==> src/rtl/jedro_1_mem_arbiter_if.sv <==
// Bus bundle for jedro_1_mem_arbiter: IFU/LSU request-response channels and the shared memory port.
// slave = arbiter view, master = view of the surrounding requesters and memory.
interface jedro_1_mem_arbiter_if;
    logic [31:0] ifu_req_addr_i;
    logic        ifu_req_valid_i;
    logic        ifu_req_ready_o;
    logic        ifu_rsp_valid_o;
    logic        ifu_rsp_ready_i;

    logic [31:0] lsu_req_addr_i;
    logic [31:0] lsu_req_data_i;
    logic [3:0]  lsu_req_strobe_i;
    logic        lsu_req_write_i;
    logic        lsu_req_valid_i;
    logic        lsu_req_ready_o;
    logic        lsu_rsp_valid_o;
    logic        lsu_rsp_ready_i;

    logic [31:0] rsp_data_o;
    logic        rsp_error_o;

    logic [31:0] mem_req_addr_o;
    logic [31:0] mem_req_data_o;
    logic [3:0]  mem_req_strobe_o;
    logic        mem_req_write_o;
    logic        mem_req_valid_o;
    logic        mem_req_ready_i;
    logic [31:0] mem_rsp_data_i;
    logic        mem_rsp_error_i;
    logic        mem_rsp_valid_i;
    logic        mem_rsp_ready_o;

    modport slave (
        input  ifu_req_addr_i, ifu_req_valid_i, ifu_rsp_ready_i,
        input  lsu_req_addr_i, lsu_req_data_i, lsu_req_strobe_i, lsu_req_write_i,
        input  lsu_req_valid_i, lsu_rsp_ready_i,
        input  mem_req_ready_i, mem_rsp_data_i, mem_rsp_error_i, mem_rsp_valid_i,
        output ifu_req_ready_o, ifu_rsp_valid_o, lsu_req_ready_o, lsu_rsp_valid_o,
        output rsp_data_o, rsp_error_o,
        output mem_req_addr_o, mem_req_data_o, mem_req_strobe_o, mem_req_write_o,
        output mem_req_valid_o, mem_rsp_ready_o
    );

    modport master (
        output ifu_req_addr_i, ifu_req_valid_i, ifu_rsp_ready_i,
        output lsu_req_addr_i, lsu_req_data_i, lsu_req_strobe_i, lsu_req_write_i,
        output lsu_req_valid_i, lsu_rsp_ready_i,
        output mem_req_ready_i, mem_rsp_data_i, mem_rsp_error_i, mem_rsp_valid_i,
        input  ifu_req_ready_o, ifu_rsp_valid_o, lsu_req_ready_o, lsu_rsp_valid_o,
        input  rsp_data_o, rsp_error_o,
        input  mem_req_addr_o, mem_req_data_o, mem_req_strobe_o, mem_req_write_o,
        input  mem_req_valid_o, mem_rsp_ready_o
    );
endinterface

==> src/rtl/jedro_1_mem_arbiter.sv <==
// Two-requester (IFU/LSU) memory arbiter with grant lock and an in-order owner FIFO for responses.
// Define JEDRO_1_ARB_RR_EN for round-robin arbitration; default is fixed LSU-over-IFU priority.
module jedro_1_mem_arbiter #(
    parameter int unsigned OUTSTANDING = 2
) (
    input  logic                   clk_i,
    input  logic                   rst_i,
    jedro_1_mem_arbiter_if.slave   bus
);

    localparam int unsigned PTR_W = (OUTSTANDING > 1) ? $clog2(OUTSTANDING) : 1;
    localparam int unsigned CNT_W = $clog2(OUTSTANDING + 1);

    typedef enum logic {
        OWNER_IFU = 1'b0,
        OWNER_LSU = 1'b1
    } owner_e;

    owner_e             owner_mem [OUTSTANDING];
    logic [PTR_W-1:0]   wr_ptr_q;
    logic [PTR_W-1:0]   rd_ptr_q;
    logic [CNT_W-1:0]   count_q;
    logic               lock_q;
    owner_e             lock_owner_q;
`ifdef JEDRO_1_ARB_RR_EN
    logic               rr_lsu_q;
`endif

    owner_e             grant;
    owner_e             head;
    logic               can_grant;
    logic               fifo_valid;
    logic               req_fire;
    logic               rsp_fire;

    function automatic logic [PTR_W-1:0] ptr_inc(input logic [PTR_W-1:0] ptr);
        if (ptr == PTR_W'(OUTSTANDING - 1))
            return '0;
        return ptr + PTR_W'(1);
    endfunction

    // Registered count only: a pop in the same cycle must not open a grant.
    assign can_grant  = !rst_i && (count_q < CNT_W'(OUTSTANDING));
    assign fifo_valid = !rst_i && (count_q != '0);
    assign head       = owner_mem[rd_ptr_q];
    assign req_fire   = bus.mem_req_valid_o && bus.mem_req_ready_i;
    assign rsp_fire   = bus.mem_rsp_valid_i && bus.mem_rsp_ready_o;

    // NOTE: every always_comb output gets a default first, so no path can infer a latch.
    always_comb begin
        grant = OWNER_LSU;
        if (lock_q) begin
            grant = lock_owner_q;
        end else begin
`ifdef JEDRO_1_ARB_RR_EN
            if (rr_lsu_q)
                grant = bus.lsu_req_valid_i ? OWNER_LSU : OWNER_IFU;
            else
                grant = bus.ifu_req_valid_i ? OWNER_IFU : OWNER_LSU;
`else
            grant = bus.lsu_req_valid_i ? OWNER_LSU : OWNER_IFU;
`endif
        end
    end

    always_comb begin
        bus.mem_req_valid_o  = 1'b0;
        bus.ifu_req_ready_o  = 1'b0;
        bus.lsu_req_ready_o  = 1'b0;
        bus.mem_req_addr_o   = bus.ifu_req_addr_i;
        bus.mem_req_data_o   = '0;
        bus.mem_req_strobe_o = 4'b1111;
        bus.mem_req_write_o  = 1'b0;
        if (grant == OWNER_LSU) begin
            bus.mem_req_addr_o   = bus.lsu_req_addr_i;
            bus.mem_req_data_o   = bus.lsu_req_data_i;
            bus.mem_req_strobe_o = bus.lsu_req_strobe_i;
            bus.mem_req_write_o  = bus.lsu_req_write_i;
        end
        if (can_grant) begin
            if (grant == OWNER_LSU) begin
                bus.mem_req_valid_o = bus.lsu_req_valid_i;
                bus.lsu_req_ready_o = bus.mem_req_ready_i;
            end else begin
                bus.mem_req_valid_o = bus.ifu_req_valid_i;
                bus.ifu_req_ready_o = bus.mem_req_ready_i;
            end
        end
    end

    always_comb begin
        bus.ifu_rsp_valid_o = 1'b0;
        bus.lsu_rsp_valid_o = 1'b0;
        bus.mem_rsp_ready_o = 1'b0;
        bus.rsp_data_o      = bus.mem_rsp_data_i;
        bus.rsp_error_o     = bus.mem_rsp_error_i;
        if (fifo_valid) begin
            if (head == OWNER_LSU) begin
                bus.lsu_rsp_valid_o = bus.mem_rsp_valid_i;
                bus.mem_rsp_ready_o = bus.lsu_rsp_ready_i;
            end else begin
                bus.ifu_rsp_valid_o = bus.mem_rsp_valid_i;
                bus.mem_rsp_ready_o = bus.ifu_rsp_ready_i;
            end
        end
    end

    // NOTE: sequential state uses non-blocking assignments so every register samples pre-edge values.
    always_ff @(posedge clk_i) begin
        if (rst_i) begin
            count_q      <= '0;
            wr_ptr_q     <= '0;
            rd_ptr_q     <= '0;
            lock_q       <= 1'b0;
            lock_owner_q <= OWNER_LSU;
        end else begin
            lock_q       <= bus.mem_req_valid_o && !bus.mem_req_ready_i;
            lock_owner_q <= grant;
            if (req_fire)
                wr_ptr_q <= ptr_inc(wr_ptr_q);
            if (rsp_fire)
                rd_ptr_q <= ptr_inc(rd_ptr_q);
            case ({req_fire, rsp_fire})
                2'b10:   count_q <= count_q + CNT_W'(1);
                2'b01:   count_q <= count_q - CNT_W'(1);
                default: count_q <= count_q;
            endcase
        end
    end

    // NOTE: owner storage needs no reset; count/pointers decide which entries are meaningful.
    always_ff @(posedge clk_i) begin
        if (req_fire)
            owner_mem[wr_ptr_q] <= grant;
    end

`ifdef JEDRO_1_ARB_RR_EN
    always_ff @(posedge clk_i) begin
        if (rst_i)
            rr_lsu_q <= 1'b1;
        else if (req_fire)
            rr_lsu_q <= (grant == OWNER_IFU);
    end
`endif

endmodule

==> src/flat_wrapper.sv <==
// flat-port wrapper written by rule: the top's interface ports become plain ports
module jedro_1_mem_arbiter_flat 
#(
    parameter int unsigned OUTSTANDING = 2
)
  (clk_i, rst_i, bus_ifu_req_addr_i, bus_ifu_req_valid_i, bus_ifu_rsp_ready_i, bus_lsu_req_addr_i, bus_lsu_req_data_i, bus_lsu_req_strobe_i, bus_lsu_req_write_i, bus_lsu_req_valid_i, bus_lsu_rsp_ready_i, bus_mem_req_ready_i, bus_mem_rsp_data_i, bus_mem_rsp_error_i, bus_mem_rsp_valid_i, bus_ifu_req_ready_o, bus_ifu_rsp_valid_o, bus_lsu_req_ready_o, bus_lsu_rsp_valid_o, bus_rsp_data_o, bus_rsp_error_o, bus_mem_req_addr_o, bus_mem_req_data_o, bus_mem_req_strobe_o, bus_mem_req_write_o, bus_mem_req_valid_o, bus_mem_rsp_ready_o);
  jedro_1_mem_arbiter_if bus_i ();
  input  logic clk_i;
  input  logic rst_i;
  input wire logic [$bits(bus_i.ifu_req_addr_i)-1:0] bus_ifu_req_addr_i;
  input wire logic [$bits(bus_i.ifu_req_valid_i)-1:0] bus_ifu_req_valid_i;
  input wire logic [$bits(bus_i.ifu_rsp_ready_i)-1:0] bus_ifu_rsp_ready_i;
  input wire logic [$bits(bus_i.lsu_req_addr_i)-1:0] bus_lsu_req_addr_i;
  input wire logic [$bits(bus_i.lsu_req_data_i)-1:0] bus_lsu_req_data_i;
  input wire logic [$bits(bus_i.lsu_req_strobe_i)-1:0] bus_lsu_req_strobe_i;
  input wire logic [$bits(bus_i.lsu_req_write_i)-1:0] bus_lsu_req_write_i;
  input wire logic [$bits(bus_i.lsu_req_valid_i)-1:0] bus_lsu_req_valid_i;
  input wire logic [$bits(bus_i.lsu_rsp_ready_i)-1:0] bus_lsu_rsp_ready_i;
  input wire logic [$bits(bus_i.mem_req_ready_i)-1:0] bus_mem_req_ready_i;
  input wire logic [$bits(bus_i.mem_rsp_data_i)-1:0] bus_mem_rsp_data_i;
  input wire logic [$bits(bus_i.mem_rsp_error_i)-1:0] bus_mem_rsp_error_i;
  input wire logic [$bits(bus_i.mem_rsp_valid_i)-1:0] bus_mem_rsp_valid_i;
  output wire logic [$bits(bus_i.ifu_req_ready_o)-1:0] bus_ifu_req_ready_o;
  output wire logic [$bits(bus_i.ifu_rsp_valid_o)-1:0] bus_ifu_rsp_valid_o;
  output wire logic [$bits(bus_i.lsu_req_ready_o)-1:0] bus_lsu_req_ready_o;
  output wire logic [$bits(bus_i.lsu_rsp_valid_o)-1:0] bus_lsu_rsp_valid_o;
  output wire logic [$bits(bus_i.rsp_data_o)-1:0] bus_rsp_data_o;
  output wire logic [$bits(bus_i.rsp_error_o)-1:0] bus_rsp_error_o;
  output wire logic [$bits(bus_i.mem_req_addr_o)-1:0] bus_mem_req_addr_o;
  output wire logic [$bits(bus_i.mem_req_data_o)-1:0] bus_mem_req_data_o;
  output wire logic [$bits(bus_i.mem_req_strobe_o)-1:0] bus_mem_req_strobe_o;
  output wire logic [$bits(bus_i.mem_req_write_o)-1:0] bus_mem_req_write_o;
  output wire logic [$bits(bus_i.mem_req_valid_o)-1:0] bus_mem_req_valid_o;
  output wire logic [$bits(bus_i.mem_rsp_ready_o)-1:0] bus_mem_rsp_ready_o;
  assign bus_i.ifu_req_addr_i = bus_ifu_req_addr_i;
  assign bus_i.ifu_req_valid_i = bus_ifu_req_valid_i;
  assign bus_i.ifu_rsp_ready_i = bus_ifu_rsp_ready_i;
  assign bus_i.lsu_req_addr_i = bus_lsu_req_addr_i;
  assign bus_i.lsu_req_data_i = bus_lsu_req_data_i;
  assign bus_i.lsu_req_strobe_i = bus_lsu_req_strobe_i;
  assign bus_i.lsu_req_write_i = bus_lsu_req_write_i;
  assign bus_i.lsu_req_valid_i = bus_lsu_req_valid_i;
  assign bus_i.lsu_rsp_ready_i = bus_lsu_rsp_ready_i;
  assign bus_i.mem_req_ready_i = bus_mem_req_ready_i;
  assign bus_i.mem_rsp_data_i = bus_mem_rsp_data_i;
  assign bus_i.mem_rsp_error_i = bus_mem_rsp_error_i;
  assign bus_i.mem_rsp_valid_i = bus_mem_rsp_valid_i;
  assign bus_ifu_req_ready_o = bus_i.ifu_req_ready_o;
  assign bus_ifu_rsp_valid_o = bus_i.ifu_rsp_valid_o;
  assign bus_lsu_req_ready_o = bus_i.lsu_req_ready_o;
  assign bus_lsu_rsp_valid_o = bus_i.lsu_rsp_valid_o;
  assign bus_rsp_data_o = bus_i.rsp_data_o;
  assign bus_rsp_error_o = bus_i.rsp_error_o;
  assign bus_mem_req_addr_o = bus_i.mem_req_addr_o;
  assign bus_mem_req_data_o = bus_i.mem_req_data_o;
  assign bus_mem_req_strobe_o = bus_i.mem_req_strobe_o;
  assign bus_mem_req_write_o = bus_i.mem_req_write_o;
  assign bus_mem_req_valid_o = bus_i.mem_req_valid_o;
  assign bus_mem_rsp_ready_o = bus_i.mem_rsp_ready_o;
  jedro_1_mem_arbiter #(.OUTSTANDING(OUTSTANDING)) u_core (.clk_i(clk_i), .rst_i(rst_i), .bus(bus_i));
endmodule
==> config.mk <==
export PLATFORM = ihp-sg13g2
export DESIGN_NAME = jedro_1_mem_arbiter_flat
export DESIGN_NICKNAME = d
export VERILOG_FILES = /design/src/rtl/jedro_1_mem_arbiter_if.sv /design/src/rtl/jedro_1_mem_arbiter.sv /design/src/flat_wrapper.sv
export SDC_FILE = /design/constraint.sdc
export NUM_CORES = 1
export LEC_CHECK = 0
export ABC_AREA = 1
export BUFFER_PORTS_ARGS = -buffer_cell sg13g2_buf_2
export CORE_MARGIN = 30
export CORE_UTILIZATION = 25
export DETAILED_ROUTE_END_ITERATION = 12
export GPL_TIMING_DRIVEN = 0
export PLACE_DENSITY = 0.73
export SYNTH_ARGS = -nofsm -noshare
export SYNTH_HDL_FRONTEND = slang
export SYNTH_SLANG_ARGS = --single-unit
==> constraint.sdc <==
create_clock -name clk_i -period 1.5 [get_ports clk_i]
set_input_delay 0 -clock clk_i [delete_from_list [all_inputs] [get_ports clk_i]]
set_output_delay 0 -clock clk_i [all_outputs]
set_load 0.05 [all_outputs]
==> reports/metrics.yaml, run 1 <==
outcome: "finished clean"
fmax_mhz: 730
grt_max_degree: 9
relSlewSlack_pct: 91.3
critPathKind: "reg -> out"
worstPathMaxFanout: 8
routabilityCongestion: 0.664
synth_cell_types: 21
drv_fanout: 0
synth_area_sq_um: 2200
finalSetupViolCount: 0
p_leak_nw: 287
ant_nets: 0
cts.path.max_buffers: 2
wl_per_cell_um: 32.6
grt_pass1_vias: 1934
cts-root-buf: "buf_4"
peakVddDrop_mv: 8.73
drtPass1Iterations: 4
hpwlAfterDp_mm: 13.0
arrival_ns: 1.37
vias: 1800
rsz0062_at_grt: "false"
synth_cells: 183
skew_ns: 0.000874
slew_viol_final: 0
grt.total_usage_pct: 7.40
taps: 0
start_util_pct: 25.9
seq_area_sq_um: 441
wl_metal3_mm: 7.14
diodes: 0
n_fill_cell: 541
num_rows: 24
die_x_um: 154
fin_crit_sh_pct: 91.3
power_mw: 1.37
wl_metal4_um: 34
fin_crit_ns: 1.37
yosysWarningCount: 1
path_clk_slew_ns: 0.04
overflow: 0
ys_seq_elements: 9
startpoint_type: "register"
wl_mm: 13.7
crit_required_ns: 1.50
antenna_found_initial: 0
tightest_slew_ns: 0.218
regToRegSetupSlack_ns: 0.40
postPlaceCellArea_sq_um: 4280
fin_nets: 563
clock_latency_ns: 0.16
avgSynthCellArea_sq_um: 12.0
power.density_nw_per_um2: 313
dieArea_sq_um: 23700
setup-tns-final_ns: 0
numCtsBuffers: 3
core-area_sq_um: 8490
cts.sinks: 9
design_area_sq_um: 4370
metal2Wirelength_mm: 6.52
vias_per_cell: 4.29
die_h_um: 154
drcViolationCount: 0
multi_input_area_sq_um: 1370
area_growth_syn_to_layout_pct: 98.5
grt_first_pass_wirelength_mm: 17.9
drv_cap: 0
cts_tree: "built"
min_path_type: "in -> reg"
drt_iter0_markers: 39
synth.yosys.seq_area_share_pct: 20.0
h-tree-depth: 1
port_buffers: 216
io_pins: 250
layout-drive-gt1-share_pct: 56.7
end_kind: "output pin"
utilization_pct: 51.5
hold_violations: 0
==> critical path, stage by stage, from the launching register on <==
cell	delay, ns
dfrbpq_1	0.19
nand2_1	0.07
nand2_1	0.07
buf_4	0.11
buf_4	0.12
buf_2	0.11
buf_1	0.19
mux2_1	0.20
buf_2	0.15
==> cell usage after synthesis <==
cell type   n  share of area, %
nor2b_1    37                15
nand2_2     2              0.99
o21ai_1     1              0.41
buf_4       2               1.3
nor2_1     11               3.6
mux2_1     32                26
nor2b_2     2               1.2
buf_1      33                11
nand2_1    15               4.9
dfrbpq_1    9                20
a21oi_1     5               2.1
inv_2       1              0.33
nor3_2      1              0.74
nand2b_1    6               2.5
inv_1       9               2.2
nand3_1     7               2.9
inv_4       1              0.49
tiehi       1              0.33
nand2b_2    1              0.66
nor3_1      2              0.82
buf_2       5               2.1
==> where the power goes <==
group / total [mW] / internal [mW] / switching (mW)
clock: 0.128 / 0.0752 / 0.0525
sequential: 0.368 / 0.358 / 0.0101
combinational: 0.874 / 0.326 / 0.547
total: 1.37 / 0.760 / 0.610
==> logic make-up (layout without fill, tap and decap cells) <==
group	Yosys count	count (layout)	share of synthesized area, %
AND/OR/NAND/NOR	84	84	33.5
multiplexers	32	32	26.4
flip-flops	9	9	20.0
buffers and inverters	51	280	17.3
AO/OA/AOI/OAI	6	6	2.47
other	1	9	0.329
==> stage by stage <==
stage / hold slack (ns) / setup slack (ns) / cells
global placement: 0.131 / 0.539 / 407
CTS: 0.0258 / 0.0193 / 420
detailed placement: 0.131 / 0.0599 / 415
floorplan: 0.0527 / 0.567 / 191
global route: 0.0313 / 0.00542 / 420
finish: 0.0242 / 0.131 / 420
==> timing repair <==
item                                    in CTS  in global routing
resized for setup                            2                  6
endpoints found under the hold margin        1                  0
endpoints found under the setup margin      34                 34
setup buffers                                0                  0
hold buffers                                 1                  0
==> routing by layer <==
metal / up-vias / GRT usage [%] / part of all wire (%)
Metal1: 1020 / - / -
Metal3: 10 / 13.8 / 52
Metal2: 770 / 15.9 / 48
Metal5: - / 0 / 0
Metal4: 0 / 0 / 0.25
==> layout make-up <==
type | instances | share of cell area (%)
clock inverters | 1 | 0.124
inverters | 11 | 1.54
multi-input cells | 122 | 31.4
tie cells | 9 | 1.49
clock buffers | 3 | 0.996
repair buffers | 225 | 47.2
plain buffers | 40 | 7.18
flip-flops and latches | 9 | 10.1
==> path summary, 6_finish.rpt <==
check / startpoint / end / depth (start not counted)
worst max-delay path: u_core.lock_q$_SDFF_PP0_ / bus_mem_req_addr_o[2] / 8
worst min-delay path: rst_i / u_core.rd_ptr_q$_SDFFE_PP0P_ / 2
worst max register to register: u_core.lock_q$_SDFF_PP0_ / u_core.lock_owner_q$_SDFF_PP1_ / 9
worst min register to register: u_core.owner_mem[0]$_DFFE_PP_ / u_core.owner_mem[0]$_DFFE_PP_ / 2
==> cell usage in the layout, fill, tap and decap left out <==
cell type and n:
a21oi_1 5, buf_1 37, buf_2 221, buf_4 9
dfrbpq_1 9, dlygate4sd3_1 1, inv_1 10, inv_2 1
inv_4 1, mux2_1 32, nand2_1 15, nand2_2 2
nand2b_1 6, nand2b_2 1, nand3_1 7, nor2_1 11
nor2b_1 37, nor2b_2 2, nor3_1 2, nor3_2 1
o21ai_1 1, tiehi 9
(Power assumes the default switching activity.)
==> run 2, diff against run 1 <==
ABC_AREA = unset   (was 1)
PLACE_DENSITY = 0.74   (was 0.73)
==> run 2 against run 1 <==
  * Count of clock-buffer cells in the layout did not move
  * Synthesized area fell by 3.4%
  * Largest power group unchanged
  * Setup slack got worse by 0.020 ns
  * Clock power barely moved
  * Clock skew barely moved
  * Maximum frequency fell by 1.4%
  * Core utilization rose by 0.18 points
  * Cell count fell by 4.3%
  * Die area fell by 2.1%
  * Via count rose by 0.11%
  * Critical endpoint is now u_core.count_q[0]$_SDFFE_PP0P_
  * Synthesized cell count fell by 10%
  * Critical path type is now in -> reg
==> reports/metrics.yaml, run 2 <==
combPwrFrac_pct: 63.3  # -0.5 points
yosys.area.top_type: "mux2_1"
drcViolationCount: 0  # unchanged
utilization_pct: 51.7  # +0.18 points
netlist_top_cells_count: "buf_1 (40), mux2_1 (38), and2_1 (37)"
hpwlAfterDp_mm: 13.4  # +3.5%
clock_latency_ns: 0.17  # about the same
h-tree-depth: 1  # unchanged
p_sw_share_pct: 44.0  # -0.53 points
internal-power_mw: 0.765  # +0.65%
taps: 0  # unchanged
wl_metal4_um: 205  # +500%
power_switching_mw: 0.601  # -1.5%
ys.flop_type: "dfrbpq_1"
fmax_mhz: 720  # -1.4%
metal2Wirelength_mm: 8.20  # +26%
synth_cell_types: 21  # unchanged
power.density_nw_per_um2: 318  # +1.4%
grt_pass1_vias: 1845  # -4.6%
start_util_pct: 25.6  # -0.35 points
dieArea_sq_um: 23200  # -2.1%
worstHoldStart: "bus_mem_req_ready_i"
die_x_um: 152  # -1.0%
cts.sinks: 9  # unchanged
overflow: 0  # unchanged
wl_per_cell_um: 35.1  # +7.7%
drtPass1Iterations: 4  # unchanged
core-area_sq_um: 8320  # -2.1%
end_kind: "register"
outcome: "finished clean"
n_fill_cell: 532  # -1.7%
rsz0062_at_grt: "false"
path_clk_slew_ns: 0.04  # about the same
cts_tree: "built"
path_cells: "dlygate4sd3_1 -> buf_8 -> buf_1 -> or3_1 -> a221oi_1 -> xnor2_1 -> mux2_1"
startpoint: "rst_i"
min_path_type: "in -> reg"
ys_seq_elements: 9  # unchanged
slowest_stage: "dlygate4sd3_1"
slowest_delay_ns: 0.38  # +0.18 ns
yosysMostFrequentCell: "buf_1"
relSlewSlack_pct: 84.1  # -7.2 points
grt.total_usage_pct: 7.72  # +0.33 points
layoutNonFillerInstCount: 402  # -4.3%
power_frac_seq_pct: 27.1  # +0.2 points
startpoint_type: "input port"
clkPwrFrac_pct: 9.6  # +0.3 points
die_h_um: 152  # -1.0%
drv_fanout: 0  # unchanged
r2r_start: "u_core.lock_owner_q$_SDFF_PP1_"
routabilityCongestion: 0.637  # -4.0%
hold_violations: 0  # unchanged
yosysTopAreaCellShare_pct: 32.4  # +6.0 points
yosysWarningCount: 1  # unchanged
arrival_ns: 1.44  # +0.07 ns
synth_area_sq_um: 2130  # -3.4%
grt_first_pass_wirelength_mm: 18.2  # +2.0%
setup-tns-final_ns: 0  # unchanged
avgSynthCellArea_sq_um: 13.0  # +7.8%
fin_crit_sh_pct: 92.6  # +1.3 points
wl_mm: 14.1  # +3.1%
cts.path.max_buffers: 2  # unchanged
slew_viol_final: 0  # unchanged
vias: 1802  # +0.11%
cts-root-buf: "buf_4"
fin_hold_ws_ns: 0.0133  # -0.0109 ns
synth_cells: 164  # -10%
drt_iter0_markers: 58  # +49%
crit_required_ns: 1.55  # +0.05 ns
final_cell_mix: "buf_2 (217), buf_1 (46), mux2_1 (38), and2_1 (37)"
critPathKind: "in -> reg"
synth.yosys.seq_area_share_pct: 20.7  # +0.70 points
finalSetupViolCount: 0  # unchanged
wl_metal3_mm: 5.72  # -20%
num_rows: 24  # unchanged
worstPathMaxFanout: 8  # unchanged
skew_ns: 0.00102  # +0.000141 ns
tightest_slew_ns: 0.399  # +0.181 ns
layout-drive-gt1-share_pct: 56.0  # -0.70 points
fin_nets: 545  # -3.2%
io_pins: 250  # unchanged
ant_nets: 0  # unchanged
drv_cap: 0  # unchanged
peakVddDrop_mv: 3.45  # -61%
numCtsBuffers: 3  # unchanged
area_growth_syn_to_layout_pct: 102
mostFrequentLayoutCell: "buf_2"
vias_per_cell: 4.48  # +4.6%
p_leak_nw: 279  # -2.9%
diodes: 0  # unchanged
fin_crit_ns: 1.39  # +0.0197 ns
synth_top_cells_by_area: "mux2_1 (32%), dfrbpq_1 (21%), and2_1 (16%)"
port_buffers: 215  # -0.46%
grt_max_degree: 9  # unchanged
dpl.cell_count: 396  # -4.6%
antenna_found_initial: 0  # unchanged
-- run 2: final timing paths --
check / to / cells past startpoint / slack (ns)
worst max-delay path: u_core.count_q[0]$_SDFFE_PP0P_ / 7 / 0.11
worst min-delay path: u_core.lock_q$_SDFF_PP0_ / 3 / 0.01
worst max register to register: u_core.count_q[0]$_SDFFE_PP0P_ / 4 / 0.31
worst min register to register: u_core.owner_mem[1]$_DFFE_PP_ / 1 / 0.32
-- run 2: stage by stage --
step	power, mW	instance area (sq um)	worst slack [ns]
6_report	1.37	4300	0.111
5_1_grt	1.42	4300	0.0132
4_1_cts	1.38	4280	0.0146
3_5_place_dp	1.24	4200	0.0173
3_3_place_gp	1.22	4140	0.279
2_1_floorplan	0.927	2190	0.163
-- run 2: layout make-up --
cell class	count	area, sq um	area share [%]
Timing Repair Buffer	226	2060	48.0
Clock buffer	3	43.5	1.01
Multi-Input combinational cell	107	1330	30.9
Clock inverter	1	5.44	0.127
Buffer	42	325	7.56
Inverter	5	27.2	0.633
Tie cell	9	65.3	1.52
Sequential cell	9	441	10.3
-- run 2: critical path, delay by kind of cell --
family          cells  cell delay (ns)
simple gates        1             0.20
xor+xnor            1             0.18
compound gates      1             0.28
mux                 1             0.19
buf+inv             3             0.59
-- run 2: per-layer routing --
metal,GRT usage (%),part of all wire (%)
Metal5,0,0
Metal4,0,1.5
Metal3,11.2,40
Metal2,20.9,58
-- run 2: repair_timing --
item                       CTS  global route
resized for setup            5             2
hold buffers                 1             0
setup endpoints to repair   14            29
setup buffers                0             1
hold endpoints to repair     1             0
-- run 2: logic make-up after synthesis --
logic type	count (synthesis)	share of synthesized area, %
buffers and inverters	47	16.5
other	1	0.341
muxes	38	32.4
and+or+nand+nor	62	26.1
AOI/OAI and AO/OA	4	1.96
DFF	9	20.7
xor gates and xnor gates	3	2.05
-- run 2: power by group through the flow --
stage | logic, mW | registers, mW | clock network (mW)
after CTS | 0.870 | 0.371 | 0.136
after detailed placement | 0.862 | 0.374 | 0
after global placement | 0.846 | 0.373 | 0
final | 0.865 | 0.370 | 0.131
after floorplan | 0.557 | 0.371 | 0
after global routing | 0.908 | 0.372 | 0.143
